--- src/rtl/addsub_pkg.sv ---
`default_nettype none
// ============================================================================
// Module      : addsub_pkg
// Description : Shared definitions for the registered add/subtract unit.
//               Holds the operation encodings and the packed status-flag
//               record that travels from the arithmetic core to the output
//               register.
// Revision    : 1.0  initial release
// ============================================================================
package addsub_pkg;

    // Operation select. Bit 1 picks accumulator mode and bit 0 picks
    // subtraction. The core decodes the two bits independently.
    typedef enum logic [1:0] {
        OP_ADD     = 2'b00,
        OP_SUB     = 2'b01,
        OP_ACC_ADD = 2'b10,
        OP_ACC_SUB = 2'b11
    } op_e;

    // Status flags, registered alongside the result.
    typedef struct packed {
        logic cout;   // unsigned carry out; for subtraction 1 = no borrow
        logic ovf;    // signed overflow of the raw result
        logic zero;   // result == 0 after saturation
        logic neg;    // MSB of the result after saturation
    } flags_t;

endpackage : addsub_pkg
`default_nettype wire

--- src/rtl/addsub_core.sv ---
`default_nettype none
// ============================================================================
// Module      : addsub_core
// Description : Purely combinational WIDTH-bit two's-complement add/subtract
//               with optional clamping on signed overflow and status flags.
//   Ports:
//     x_i      in  WIDTH  first operand (minuend for subtraction)
//     y_i      in  WIDTH  second operand (subtrahend for subtraction)
//     sub_i    in  1      1 = x - y, 0 = x + y
//     res_o    out WIDTH  result, saturated when SATURATE != 0
//     flags_o  out        {cout, ovf, zero, neg}
// Revision    : 1.0  initial release
// ============================================================================
module addsub_core
    import addsub_pkg::*;
#(
    parameter int WIDTH    = 6,
    parameter int SATURATE = 0
) (
    input  logic [WIDTH-1:0] x_i,
    input  logic [WIDTH-1:0] y_i,
    input  logic             sub_i,
    output logic [WIDTH-1:0] res_o,
    output flags_t           flags_o
);

    localparam logic [WIDTH-1:0] C_SAT_MAX = {1'b0, {(WIDTH-1){1'b1}}};
    localparam logic [WIDTH-1:0] C_SAT_MIN = {1'b1, {(WIDTH-1){1'b0}}};

    logic [WIDTH-1:0] w_y_eff;
    logic [WIDTH:0]   w_sum;
    logic [WIDTH-1:0] w_raw;
    logic             w_ovf;
    logic [WIDTH-1:0] w_res;

    // Subtraction is x + ~y + 1; the carry-in rides on sub_i.
    assign w_y_eff = sub_i ? ~y_i : y_i;
    assign w_sum   = {1'b0, x_i} + {1'b0, w_y_eff} + {{WIDTH{1'b0}}, sub_i};
    assign w_raw   = w_sum[WIDTH-1:0];

    // Overflow is judged on the operands as actually added (x and the
    // effective y). This keeps x - MIN correct without special casing.
    assign w_ovf = (x_i[WIDTH-1] == w_y_eff[WIDTH-1]) &&
                   (w_raw[WIDTH-1] != x_i[WIDTH-1]);

    generate
        if (SATURATE != 0) begin : g_sat
            // On overflow both added operands share x's sign, so that sign
            // gives the direction of the true result.
            always_comb begin
                w_res = w_raw;
                if (w_ovf) begin
                    w_res = x_i[WIDTH-1] ? C_SAT_MIN : C_SAT_MAX;
                end
            end
        end else begin : g_wrap
            assign w_res = w_raw;
        end
    endgenerate

    assign res_o        = w_res;
    assign flags_o.cout = w_sum[WIDTH];
    assign flags_o.ovf  = w_ovf;
    assign flags_o.zero = (w_res == '0);
    assign flags_o.neg  = w_res[WIDTH-1];

endmodule : addsub_core
`default_nettype wire

--- src/rtl/addsub_seq_n.sv ---
`default_nettype none
// ============================================================================
// Module      : addsub_seq_n
// Description : Registered add/subtract unit with a signed accumulator,
//               status flags, optional saturation and valid/ready handshakes.
//               There is one output register stage, so the latency is 1. A
//               new operand is accepted in the same cycle that the pending
//               result drains.
//   Ports:
//     clk, rst            clock, synchronous active-high reset
//     in_valid/in_ready   input handshake (in_ready = !out_valid || out_ready)
//     op, a, b, acc_clr   operation, operands, accumulator clear
//     out_valid/out_ready output handshake
//     y, cout, ovf, zero, neg   registered result and flags
//     acc                 current accumulator value
// Revision    : 1.0  initial release
// ============================================================================
module addsub_seq_n
    import addsub_pkg::*;
#(
    parameter int WIDTH    = 6,
    parameter int SATURATE = 0
) (
    input  logic             clk,
    input  logic             rst,
    input  logic             in_valid,
    output logic             in_ready,
    input  logic [1:0]       op,
    input  logic [WIDTH-1:0] a,
    input  logic [WIDTH-1:0] b,
    input  logic             acc_clr,
    output logic             out_valid,
    input  logic             out_ready,
    output logic [WIDTH-1:0] y,
    output logic             cout,
    output logic             ovf,
    output logic             zero,
    output logic             neg,
    output logic [WIDTH-1:0] acc
);

    logic             out_valid_q;
    logic [WIDTH-1:0] y_q;
    flags_t           flags_q;
    logic [WIDTH-1:0] acc_q;
    logic [WIDTH-1:0] acc_d;

    logic             w_accept;
    logic             w_is_acc;
    logic             w_sub;
    logic [WIDTH-1:0] w_x;
    logic [WIDTH-1:0] w_y;
    logic [WIDTH-1:0] w_res;
    flags_t           w_flags;

    // The consumer can stall the unit. A drain and a fresh accept may
    // happen in the same cycle.
    assign in_ready = !out_valid_q || out_ready;
    assign w_accept = in_valid && in_ready;

    assign w_is_acc = op[1];
    assign w_sub    = op[0];

    // In accumulator mode, the cleared base lets one transfer restart a sum.
    assign w_x = w_is_acc ? (acc_clr ? '0 : acc_q) : a;
    assign w_y = w_is_acc ? a : b;

    addsub_core #(
        .WIDTH    (WIDTH),
        .SATURATE (SATURATE)
    ) u_core (
        .x_i     (w_x),
        .y_i     (w_y),
        .sub_i   (w_sub),
        .res_o   (w_res),
        .flags_o (w_flags)
    );

    always_comb begin
        acc_d = acc_q;
        if (w_accept) begin
            if (w_is_acc) begin
                acc_d = w_res;
            end else if (acc_clr) begin
                acc_d = '0;
            end
        end
    end

    always_ff @(posedge clk) begin
        if (rst) begin
            out_valid_q <= 1'b0;
            y_q         <= '0;
            flags_q     <= '{cout: 1'b0, ovf: 1'b0, zero: 1'b1, neg: 1'b0};
            acc_q       <= '0;
        end else begin
            acc_q <= acc_d;
            if (w_accept) begin
                out_valid_q <= 1'b1;
                y_q         <= w_res;
                flags_q     <= w_flags;
            end else if (out_ready) begin
                out_valid_q <= 1'b0;
            end
        end
    end

    assign out_valid = out_valid_q;
    assign y         = y_q;
    assign cout      = flags_q.cout;
    assign ovf       = flags_q.ovf;
    assign zero      = flags_q.zero;
    assign neg       = flags_q.neg;
    assign acc       = acc_q;

endmodule : addsub_seq_n
`default_nettype wire

--- config.mk ---
export PLATFORM = ihp-sg13g2
export DESIGN_NAME = addsub_seq_n
export DESIGN_NICKNAME = d
export VERILOG_FILES = /design/src/rtl/addsub_pkg.sv /design/src/rtl/addsub_core.sv /design/src/rtl/addsub_seq_n.sv
export SDC_FILE = /design/constraint.sdc
export NUM_CORES = 1
export LEC_CHECK = 0
export BUFFER_PORTS_ARGS = -buffer_cell sg13g2_buf_2
export CAP_MARGIN = 10
export CORE_MARGIN = 20
export CORE_UTILIZATION = 58
export DETAILED_ROUTE_END_ITERATION = 10
export GPL_ROUTABILITY_DRIVEN = 0
export PLACE_DENSITY = 0.92
export REMOVE_ABC_BUFFERS = 1
export SLEW_MARGIN = 20
export SYNTH_ARGS = -nofsm -noshare
export SYNTH_HDL_FRONTEND = slang
export SYNTH_SLANG_ARGS = --single-unit
--- constraint.sdc ---
create_clock -name clk -period 2.9 [get_ports clk]
set_input_delay 0.87 -clock clk [delete_from_list [all_inputs] [get_ports clk]]
set_output_delay 0.87 -clock clk [all_outputs]
set_load 0.03 [all_outputs]
# --- After elaboration in Yosys (flattened, before gate mapping) ---
# Cells that the tools add are included.
totals:
  register_bits: 17
  latch_bits: 0
  mem_bits_rw: 0
  rom_bits: 0
  wordCells: 25
  mem_count: 0
op_classes:
  addsub: 2
  n_mul: 0
  n_div: 0
  n_lt_le_gt_ge: 0
  eq_ne: 2
  n_shift: 0
  muxes: 7
  bitwise: 1
  n_reduce_logical: 6
op_table:
  columns: ["operator", "n"]
  rows:
  - ["$mux 6", 5]
  - ["$add 6x6->7", 1]
  - ["$add 7x1->7", 1]
  - ["$logic_not 6->1", 1]
  - ["$not 6->6", 1]
  - ["$logic_and 1x1->1", 2]
  - ["$mux 1", 2]
  - ["$reduce_bool 2->1", 1]
  - ["$eq 1x1->1", 1]
  - ["$logic_not 1->1", 1]
  - ["$logic_or 1x1->1", 1]
  - ["$ne 1x1->1", 1]

# --- Longest topological paths before layout ---
# Gate-level depths: netlist of run 1.
depth:
  ltp_word: 7
  depth_mapped: 9
  mapped_depth_nobuf: 7

# --- By module ---
# A second synthesis of run 1 with hierarchy kept.
unflattened:
  cells_unflattened: 209
  hier_area_um2: 2921.0
by_module_without_submodules:
  columns: ["mod", "n_inst", "cells_per_inst", "area_per_inst_um2", "seq_area_each_um2"]
  rows:
  - ["addsub_seq_n", 1, 105, 1818.0, 832.8]
  - ["addsub_core", 1, 104, 1103.0, 0.0]

# --- Least setup slack after synthesis of run 1 ---
# OpenSTA, ideal clock, no wires.
synth_timing:
  kind: "input port to flip-flop"
  startpoint: "input port acc_clr"
  endpoint: "register acc_q[5], in the netlist acc[5]"
  setup_ps: 138
  arrival_time_ps: 1844
  slack_ps: 918
  path_stages: 8
  path_buffers: 1
  path_cell_list: "buf_8 > nand3b_1 > o21ai_1 > xnor2_1 > a221oi_1 > a21oi_2 > xnor2_1 > a221oi_1"
synth_between:
  elab_chain_len: 5
synth_rtl:
  columns: ["element", "line", "source"]
  rows:
  - ["start, declared", "addsub_seq_n.sv:31", "input logic acc_clr,"]
  - ["$mux 6 (*)", null, null]
  - ["$mux 6", "addsub_seq_n.sv:65", "assign w_x = w_is_acc ? (acc_clr ? '0 : acc_q) : a;"]
  - ["$add 6x6->7", "addsub_core.sv:38", "assign w_sum = {1'b0, x_i} + {1'b0, w_y_eff} + {{WIDTH{1'b0}}, sub_i};"]
  - ["$add 7x1->7", "addsub_core.sv:38", null]
  - ["$mux 6 (*)", "addsub_seq_n.sv:82", "if (w_is_acc) begin"]
  - ["end signal, assigned", "addsub_seq_n.sv:95", "acc_q <= '0;"]
  - ["end signal, assigned", "addsub_seq_n.sv:97", "acc_q <= acc_d;"]
  - ["end, declared", "addsub_seq_n.sv:45", "logic [WIDTH-1:0] acc_q;"]
# Every way passes the cells marked *; elsewhere a longest branch is shown, timed or not.
# A chain may end at the register's enable or synchronous reset.

# --- Worst setup path after layout of run 1 ---
# Ends and elaborated chain as after synthesis.

==> run metrics, run 1 <==
Layout area overhead 17.46%; worst slew pin tran 0.2899 ns; sw frac 26.03%; Root Buffer buf_2; Clock Power Share 13.9%; Post-CTS Setup Bufs 0; Critical Path AT between 2 and 2.5 ns; sequential power share 58.5%; register bit total from synthesis 16; kind of critical path input pin to flop; Cell Rows 15; H-tree levels 2; crit share post-route 74.18%; GR Util All Layers roughly 6.5%; crit end category flop; GR Util Metal3 8.584%; antenna fix cells 0; Seq/Total Area, Yosys 34.76%; slew margin rel. between 80% and 90%; Well Taps 0; post-cts gate resize count 0; Max Clk Rate approximately 460 MHz; CTS Hold Bufs 0; Metal4 usage less than 1%; Die ar. between 10000 and 15000 um2; Comb pwr share 27.6%; TritonCTS Buffers 5; Pre-antenna DRT Iters 4; cell area power density 213.0 nW/um2; pre-CTS WS about 0.61 ns; Die Width 102.4 um; WL final 4.714 mm; setup TNS 0 ns; share of layout cells above drive strength 1 20.66%; maxcap violations 0; via count 1237; Worst VDD drop roughly 2.4 mV; Metal2 GRT Util 18.56%; post-route ant nets 0; Hold Path Origin y[0]$_SDFFE_PP0P_; Clock Path Buffers 2; simple-gate share of the synthesized area 23.74%; dpl hpwl 3.934 mm; worst r2r dst acc[5]$_SDFFE_PP0P_; max-fanout violation count 0; CP startpoint kind input pin; flop-to-flop setup slack 1.43 ns; main combinational cell family by area after synthesis simple AND/OR/NAND/NOR gates; WHS Path Cells 2; CTS sink cnt 16; Crit Path Max Fanout 8; 1st-iter DRT viols between 80 and 90; PortBufs 36; Worst Reg-to-Reg Cells 7; Final Max Slew Viols 0; Synth Warn # 1; worst r2r src acc[0]$_SDFFE_PP0P_; core area 3511 um2; post-synthesis average cell area 14.36 um2; leading area contributor after synthesis dfrbpq_1; mux cell area share after synthesis less than 1%; gr ovfl total 0; critical path required time between 2 and 3 ns; hold worst-path end y[0]$_SDFFE_PP0P_; number of global-route vias before repair 1194; initial core utilization 64.24%; RSZ-0062 raised after global routing no; Cells after Synth 157; post-synthesis cell area 2255 um2; Post-Route Utilization around 75%; Setup Viol. Count Final 0; top area cells in the synthesized netlist dfrbpq_1 (35%), xnor2_1 (8.4%), o21ai_1 (6.8%), xor2_1 (5.8%), nand2_1 (4.8%); initial antenna violation count 0; Int Power approximately 0.42 mW; compound-cell area share of the yosys netlist between 10% and 20%; clock skew ~0.0026 ns; worst-skew pair later-pin latency approximately 0.18 ns; DR DRC count 0; global-route wire length before repair about 7.7 mm; Worst Slack Setup Final 0.7486 ns; maximum number of pins on one net before global-route repair 9; Fillers 179; Tmin final ~2.2 ns; drt via density 5.808; Avg WL per Cell 22.13 um; nets 234; Hold WC Path Type flop to flop; NetSw 0.1469 mW; Leakage 67.04 nW; Final Hold Fails 0; Synth Flop Type dfrbpq_1; outcome finished, final reports clean; Yosys top cell area share a little over a third; CTS tree done; Die Ht 102.4 um; Most Used Layer, Global Route Metal2; # IOs 37; xor/xnor share of the synthesized area 14.16%; tightest hold margin 0.3013 ns; Worst-path clk slew 0.05 ns; Synth cell types 29
[cell usage after synthesis (5+ instances only)]
| cell | n |
|---|---|
| nor2b_1 | 9 |
| nand2_1 | 15 |
| a21oi_1 | 8 |
| and2_1 | 6 |
| a22oi_1 | 8 |
| inv_1 | 9 |
| nand2b_1 | 5 |
| dfrbpq_1 | 16 |
| nor2_1 | 10 |
| o21ai_1 | 17 |
| xor2_1 | 9 |
| xnor2_1 | 13 |
[layout make-up]
type | count | area [um2] | area share [%]
multi-input cells | 123 | 1270 | 47.95
flip-flops and latches | 16 | 783.8 | 29.59
repair buffers | 43 | 377.4 | 14.25
tie cells | 16 | 116.1 | 4.384
inverters | 10 | 56.25 | 2.123
clock buffers | 5 | 45.36 | 1.712
[per-stage QoR]
stage / power [mW] / instances / area, um2
floorplan: 0.4351 / 165 / 2226
global placement: 0.4831 / 208 / 2604
detailed placement: 0.4883 / 208 / 2604
CTS: 0.5653 / 213 / 2649
global route: 0.5885 / 213 / 2649
finish: 0.5643 / 213 / 2649
[flip-flops by register name (all words and copies together) (netlist names)]
register	count
acc	6
cout	1
out_valid	1
ovf	1
y	6
zero	1
[metal layers]
layer | routed length (um) | up-vias
Metal1 | - | 641
Metal2 | 2643 | 531
Metal3 | 1777 | 63
Metal4 | 277 | 2
Metal5 | 15 | -
[worst max-delay path, cell delays in order]
cell	delay, ns
buf_2	0.07
buf_1	0.13
nand2b_1	0.11
a22oi_1	0.12
nand4_1	0.19
a221oi_1	0.27
a21oi_2	0.15
xnor2_1	0.14
a221oi_1	0.14
[power groups by stage]
stage          clock, mW  combinational [mW]  sequential [mW]
6_report          0.0783               0.156            0.330
5_1_grt           0.0866               0.170            0.332
4_1_cts           0.0797               0.155            0.330
3_5_place_dp           0               0.154            0.334
3_3_place_gp           0               0.150            0.333
2_1_floorplan          0              0.0836            0.352
[worst max path at each step]
stage,depth (start not counted),startpoint,endpoint
after detailed placement,9,acc_clr,acc[5]$_SDFFE_PP0P_
final,9,acc_clr,acc[5]$_SDFFE_PP0P_
after global routing,9,acc_clr,acc[5]$_SDFFE_PP0P_
after global placement,9,op[1],acc[5]$_SDFFE_PP0P_
after CTS,9,acc_clr,acc[5]$_SDFFE_PP0P_
after floorplan,1,out_ready,in_ready
[logic make-up (layout without fill, tap and decap cells)]
group,Yosys count,in the layout
AO/OA/AOI/OAI,39,39
XOR/XNOR,22,22
buffers and inverters,17,58
flip-flops,16,16
multiplexers,1,1
other,1,16
AND/OR/NAND/NOR,61,61
[placed cells by master, fill, tap and decap left out]
master    netlist  final
or3_2           1      1
a21o_1          2      2
nand3_1         3      3
nor2b_1         9      9
buf_1           3      7
inv_2           1      1
o21ai_1        17     17
and3_1          2      2
nand2_1        15     15
mux2_1          1      1
nor2_1         10     10
nand4_1         2      2
and2_1          6      6
inv_1           9      9
nand2b_1        5      5
nand3b_1        2      2
a21oi_1         8      8
a21oi_2         1      1
xnor2_1        13     13
a221oi_1        3      3
nor4_1          2      2
tiehi           1     16
buf_2           0     41
dfrbpq_1       16     16
xor2_1          9      9
nor3_1          3      3
or2_1           1      1
a22oi_1         8      8
(Power assumes the default switching activity.)
==> run 2: changes to the inputs <==
Settings changed: CORE_UTILIZATION 58 to 54, PLACE_DENSITY 0.92 to 0.87.
Clock period 2.9 ns to 2.2 ns, I/O delays scaled along.
==> run 2 against run 1 <==
  * Core utilization decreased by 7.4 points
  * Largest cell class unchanged
  * Global-route usage grew 0.20 points
  * Via count shrank 0.32%
  * Cell count did not move
==> run metrics, run 2 (synthesis results as in run 1) <==
Worst-path clk slew 0.05 ns (about the same); sw frac 26.18% (was 26.03%); Int Power 0.5500 mW (was 0.4173 mW); Well Taps 0 (unchanged); core area 3890 um2 (was 3511 um2); Worst VDD drop 5.034 mV (was 2.381 mV); crit share post-route between 80% and 90%; via count 1233 (was 1237); DR DRC count 0 (unchanged); Final Max Slew Viols 0 (unchanged); nets 234 (unchanged); slowest stage delay, CP 0.27 ns (about the same); CTS Hold Bufs 0 (unchanged); maximum number of pins on one net before global-route repair 9 (unchanged); gr ovfl total 0 (unchanged); hold worst-path end y[0]$_SDFFE_PP0P_ (unchanged); PortBufs 36 (unchanged); Tmin final 1.931 ns; Layout area overhead 17.46% (unchanged); worst path cell trace buf_2 > buf_1 > nand3b_1 > o21ai_1 > xnor2_1 > a221oi_1 > a21oi_2 > xnor2_1 > a221oi_1 (was buf_2 > buf_1 > nand2b_1 > a22oi_1 > nand4_1 > a221oi_1 > a21oi_2 > xnor2_1 > a221oi_1); H-tree levels 2 (unchanged); cell area power density 281.3 nW/um2 (was 213.0 nW/um2); Cell Rows 16 (was 15); Crit Path Max Fanout 7 (was 8); RSZ-0062 raised after global routing no (unchanged); Die Width 104.6 um (was 102.4 um); post-cts gate resize count 0 (unchanged); Root Buffer buf_2 (unchanged); Die Ht 104.6 um (was 102.4 um); Hold WC Path Type flop to flop (unchanged); drt via density 5.789 (was 5.808); Max Clk Rate just over 500 MHz; critical path required time 2.24 ns (was 2.94 ns); maxcap violations 0 (unchanged); Pre-antenna DRT Iters 4 (unchanged); slew margin rel. 89.29% (was 88.44%); WL final 4.890 mm (was 4.714 mm); Critical Path AT 1.97 ns (was 2.19 ns); NetSw 0.1950 mW (was 0.1469 mW); Hold Path Origin y[0]$_SDFFE_PP0P_ (unchanged); global-route wire length before repair 7.963 mm (was 7.668 mm); crit end category flop (unchanged); Avg WL per Cell 22.96 um (was 22.13 um); max-fanout violation count 0 (unchanged); commonest non-fill, non-tap cell in the layout buf_2 (unchanged); DR WL Metal4 407 um (was 277 um); Die ar. 10950 um2 (was 10480 um2); clock skew 0.005288 ns (was 0.002625 ns); outcome finished, final reports clean (unchanged); Final Hold Fails 0 (unchanged); initial core utilization 57.98% (was 64.24%); Post-CTS Setup Bufs 0 (unchanged); worst r2r src acc[0]$_SDFFE_PP0P_ (unchanged); worst slew pin tran 0.2686 ns (was 0.2899 ns); worst-skew pair later-pin latency 0.18 ns (about the same); Clock Path Buffers 2 (unchanged); setup TNS 0 ns (unchanged); Setup Viol. Count Final 0 (unchanged); Clock Power Share 14.2% (was 13.9%); most frequent cells in the layout buf_2 (41), o21ai_1 (17), dfrbpq_1 (16), tiehi (16), nand2_1 (15) (unchanged); # IOs 37 (unchanged); worst r2r dst acc[5]$_SDFFE_PP0P_ (unchanged); Crit-path slowest cell a221oi_1 (unchanged); Worst Reg-to-Reg Cells 7 (unchanged); antenna fix cells 0 (unchanged); sequential power share 58.5% (about the same); Metal2 WL 2.633 mm (was 2.643 mm); Comb pwr share 27.4% (was 27.6%); WHS Path Cells 2 (unchanged); dpl hpwl 4.217 mm (was 3.934 mm); initial antenna violation count 0 (unchanged); Post-Route Utilization 68.10% (was 75.45%); 1st-iter DRT viols 80 (was 82); Leakage 88.01 nW (was 67.04 nW); Metal3 Routed Length 1.849 mm (was 1.777 mm); CTS sink cnt 16 (unchanged); share of layout cells above drive strength 1 20.66% (unchanged); GR Util All Layers 6.720% (was 6.523%); CP startpoint kind input pin (unchanged); number of global-route vias before repair 1221 (was 1194); TritonCTS Buffers 5 (unchanged); CTS tree done (unchanged); kind of critical path input pin to flop (unchanged); post-route ant nets 0 (unchanged); flop-to-flop setup slack 0.75 ns (was 1.43 ns)
## run 2: cell counts in the layout (fill, tap and decap cells not counted)
No cell type changed its count.
## run 2: per-stage QoR
step,cell area [um2],instances,setup WS [ns],hold slack [ns],power [mW]
2_1_floorplan,2226,165,0.4903,0.3634,0.5736
3_3_place_gp,2604,208,0.2173,0.2876,0.6366
3_5_place_dp,2604,208,0.1169,0.2889,0.6444
4_1_cts,2649,213,0.3069,0.3026,0.7499
5_1_grt,2649,213,0.1900,0.3208,0.7840
6_report,2649,213,0.2690,0.3010,0.7452
## run 2: power groups by stage
stage | Clock (mW) | Combinational, mW | Sequential (mW)
final | 0.106 | 0.204 | 0.436
after global routing | 0.123 | 0.224 | 0.437
after CTS | 0.110 | 0.204 | 0.436
after detailed placement | 0 | 0.203 | 0.442
after global placement | 0 | 0.197 | 0.440
after floorplan | 0 | 0.110 | 0.463
## run 2: worst max-delay path by stage
stage,depth (start not counted),slack [ns],to,startpoint
global route,9,0.19,zero$_SDFFE_PP1P_,op[1]
finish,9,0.27,acc[5]$_SDFFE_PP0P_,op[1]
detailed placement,9,0.12,acc[5]$_SDFFE_PP0P_,op[1]
CTS,9,0.31,acc[5]$_SDFFE_PP0P_,op[1]
floorplan,7,0.49,acc[5]$_SDFFE_PP0P_,b[1]
global placement,9,0.22,acc[5]$_SDFFE_PP0P_,op[1]
## run 2: final cells by class
type | instances | area [um2]
Fill cell | 212 | 1241
Clock buffer | 5 | 45.36
Timing Repair Buffer | 43 | 377.4
Sequential cell | 16 | 783.8
Inverter | 10 | 56.25
Tie cell | 16 | 116.1
Multi-Input combinational cell | 123 | 1270
## run 2: layer usage
| metal | vias to the layer above | part of all wire (%) | global-route usage [%] |
|---|---|---|---|
| Metal3 | 65 | 38 | 8.875 |
| Metal4 | 0 | 8.3 | 0.8182 |
| Metal5 | - | 0 | 0 |
| Metal1 | 642 | - | - |
| Metal2 | 526 | 54 | 18.68 |
## run 2: critical path: cells and delay by family
kind                      cells  cell delay, ns
xor gates and xnor gates      2            0.32
AOI/OAI and AO/OA             4            0.63
and+or+nand+nor               1            0.13
buffers and inverters         2            0.23
==> run 3: changes to the inputs <==
Settings changed: CORE_UTILIZATION 54 to 55, CTS_BUF_LIST set to sg13g2_buf_8, CTS_CLUSTER_DIAMETER set to 150, PLACE_DENSITY 0.87 to 0.89.
==> run 3 against run 2 <==
  * Worst hold slack improved by 0.010 ns
  * Fmax is 4.1% lower
  * Register-to-register slack worse by 0.02 ns
  * Combinational power increased by 2%
  * Global-route usage is 0.14 points higher
  * Sequential cell count stayed put
  * Cell count did not move
  * Sequential share of layout area down 0.79 points
  * Count of clock-buffer cells in the layout stayed put
  * Non-clock buffer count stayed put
  * Total power rose by 20%
  * Critical endpoint unchanged
  * Largest power group unchanged
==> run metrics, run 3 (synthesis results as in run 1) <==
outcome finished, final reports clean (unchanged); worst-skew pair later-pin latency 0.14 ns (was 0.18 ns); most frequent cells in the layout buf_2 (36), o21ai_1 (17), dfrbpq_1 (16), tiehi (16), nand2_1 (15) (was buf_2 (41), o21ai_1 (17), dfrbpq_1 (16), tiehi (16), nand2_1 (15)); maxcap violations 0 (unchanged); DR WL Metal4 319 um (was 407 um); CP startpoint kind input pin (unchanged); Clock Path Buffers 2 (unchanged); worst r2r dst acc[5]$_SDFFE_PP0P_ (unchanged); worst slew pin tran 0.2724 ns (was 0.2686 ns); DP Cell Count 208 (unchanged); nets 234 (unchanged); Layout area overhead 20.68% (was 17.46%); Final Max Slew Viols 0 (unchanged); Metal3 Routed Length 1.756 mm (was 1.849 mm); CTS sink cnt 16 (unchanged); slew margin rel. 89.14% (was 89.29%); 1st-iter DRT viols 117 (was 80); initial core utilization 58.41% (was 57.98%); DR DRC count 0 (unchanged); Layout Cells excl Fill 213 (unchanged); crit path capture acc[5]$_SDFFE_PP0P_ (unchanged); clock skew 0.002299 ns (was 0.005288 ns); CTS tree done (unchanged); Max Clk Rate 496.6 MHz (was 517.9 MHz); Root Buffer buf_8 (was buf_2); cell area power density 327.4 nW/um2 (was 281.3 nW/um2); GR Util All Layers 6.859% (was 6.720%); Clock Power Share 27.5% (was 14.2%); Die ar. 10820 um2 (was 10950 um2); Avg WL per Cell 23.41 um (was 22.96 um); setup TNS 0 ns (unchanged); worst r2r src acc[0]$_SDFFE_PP0P_ (unchanged); Die Ht 104.0 um (was 104.6 um); drt via density 5.920 (was 5.789); critical path required time 2.19 ns (was 2.24 ns); maximum number of pins on one net before global-route repair 9 (unchanged); Setup Viol. Count Final 0 (unchanged); core area 3861 um2 (was 3890 um2); Leakage 85.03 nW (was 88.01 nW); antenna fix cells 0 (unchanged); Worst VDD drop 2.616 mV (was 5.034 mV); Die Width 104.0 um (was 104.6 um); Metal2 WL 2.911 mm (was 2.633 mm); Cell Rows 16 (unchanged); Hold WC Path Type flop to flop (unchanged); sequential power share 49.1% (was 58.5%); commonest non-fill, non-tap cell in the layout buf_2 (unchanged); sw frac 24.30% (was 26.18%); flop-to-flop setup slack 0.73 ns (was 0.75 ns); Worst Reg-to-Reg Cells 7 (unchanged); Crit Path Max Fanout 7 (unchanged); fin area 2722 um2 (was 2649 um2); Pre-antenna DRT Iters 4 (unchanged); via count 1261 (was 1233); share of layout cells above drive strength 1 20.66% (unchanged); Worst-path clk slew 0.02 ns (was 0.05 ns); gr ovfl total 0 (unchanged); H-tree levels 2 (unchanged); Tmin final 2.014 ns (was 1.931 ns); Final Hold Fails 0 (unchanged); post-route ant nets 0 (unchanged); NetSw 0.2166 mW (was 0.1950 mW); Post-Place Cell Area 2604 um2 (unchanged); kind of critical path input pin to flop (unchanged); PortBufs 36 (unchanged); initial antenna violation count 0 (unchanged); post-cts gate resize count 0 (unchanged); global-route wire length before repair 7.905 mm (was 7.963 mm); dpl hpwl 4.089 mm (was 4.217 mm); Int Power 0.6744 mW (was 0.5500 mW); WL final 4.987 mm (was 4.890 mm); crit end category flop (unchanged); RSZ-0062 raised after global routing no (unchanged); max-fanout violation count 0 (unchanged); crit share post-route 91.53% (was 87.77%); Comb pwr share 23.3% (was 27.4%); TritonCTS Buffers 5 (unchanged); Well Taps 0 (unchanged); number of global-route vias before repair 1183 (was 1221); Critical Path Start op[1] (unchanged); Critical Path AT 2.00 ns (was 1.97 ns); WHS Path Cells 2 (unchanged); # IOs 37 (unchanged)
## run 3: changes by cell type in the layout (fill, tap and decap cells not counted)
cell   previous run  this run
buf_8             0         5
buf_2            41        36
## run 3: area by class of cell
class | count | area [um2]
Sequential cell | 16 | 783.8
Fill cell | 207 | 1139
Timing Repair Buffer | 43 | 377.4
Clock buffer | 5 | 117.9
Inverter | 10 | 56.25
Tie cell | 16 | 116.1
Multi-Input combinational cell | 123 | 1270
## run 3: what timing repair did
action / in CTS / in global routing
endpoints found under the setup margin: 0 / 1
hold buffers: 0 / 0
setup buffers: 0 / 0
## run 3: how the worst min path moves through the flow
stage,end,from
after floorplan,y[0]$_SDFFE_PP0P_,y[0]$_SDFFE_PP0P_
after global placement,y[0]$_SDFFE_PP0P_,y[0]$_SDFFE_PP0P_
after detailed placement,y[0]$_SDFFE_PP0P_,y[0]$_SDFFE_PP0P_
after CTS,y[0]$_SDFFE_PP0P_,y[0]$_SDFFE_PP0P_
after global routing,y[0]$_SDFFE_PP0P_,y[0]$_SDFFE_PP0P_
final,y[0]$_SDFFE_PP0P_,y[0]$_SDFFE_PP0P_
## run 3: metrics by stage
step	hold WS (ns)	setup slack [ns]	power [mW]	utilization (%)
3_3_place_gp	0.2873	0.1928	0.6368	67.43
2_1_floorplan	0.3634	0.4903	0.5736	-
3_5_place_dp	0.3055	0.1061	0.6449	67.43
5_1_grt	0.3220	0.006519	0.9267	70.49
4_1_cts	0.3124	0.1970	0.8941	70.49
6_report	0.3112	0.1864	0.8911	70.49
## run 3: power groups by stage
stage                     Clock, mW  Combinational [mW]  Sequential (mW)
final                         0.245               0.208            0.438
after global routing          0.261               0.226            0.440
after CTS                     0.249               0.207            0.438
after detailed placement          0               0.204            0.441
after global placement            0               0.197            0.440
after floorplan                   0               0.110            0.463
## run 3: worst max-delay path, cell delays in order
cell	delay, ns
buf_2	0.08
buf_1	0.15
inv_2	0.10
a22oi_1	0.12
nand4_1	0.19
a221oi_1	0.25
a21oi_2	0.14
xnor2_1	0.15
a221oi_1	0.17
## run 3: routing by layer
| metal | part of all wire [%] | GRT usage (%) |
|---|---|---|
| Metal2 | 58 | 21.36 |
| Metal4 | 6.4 | 0 |
| Metal5 | 0 | 0 |
| Metal3 | 35 | 7.972 |
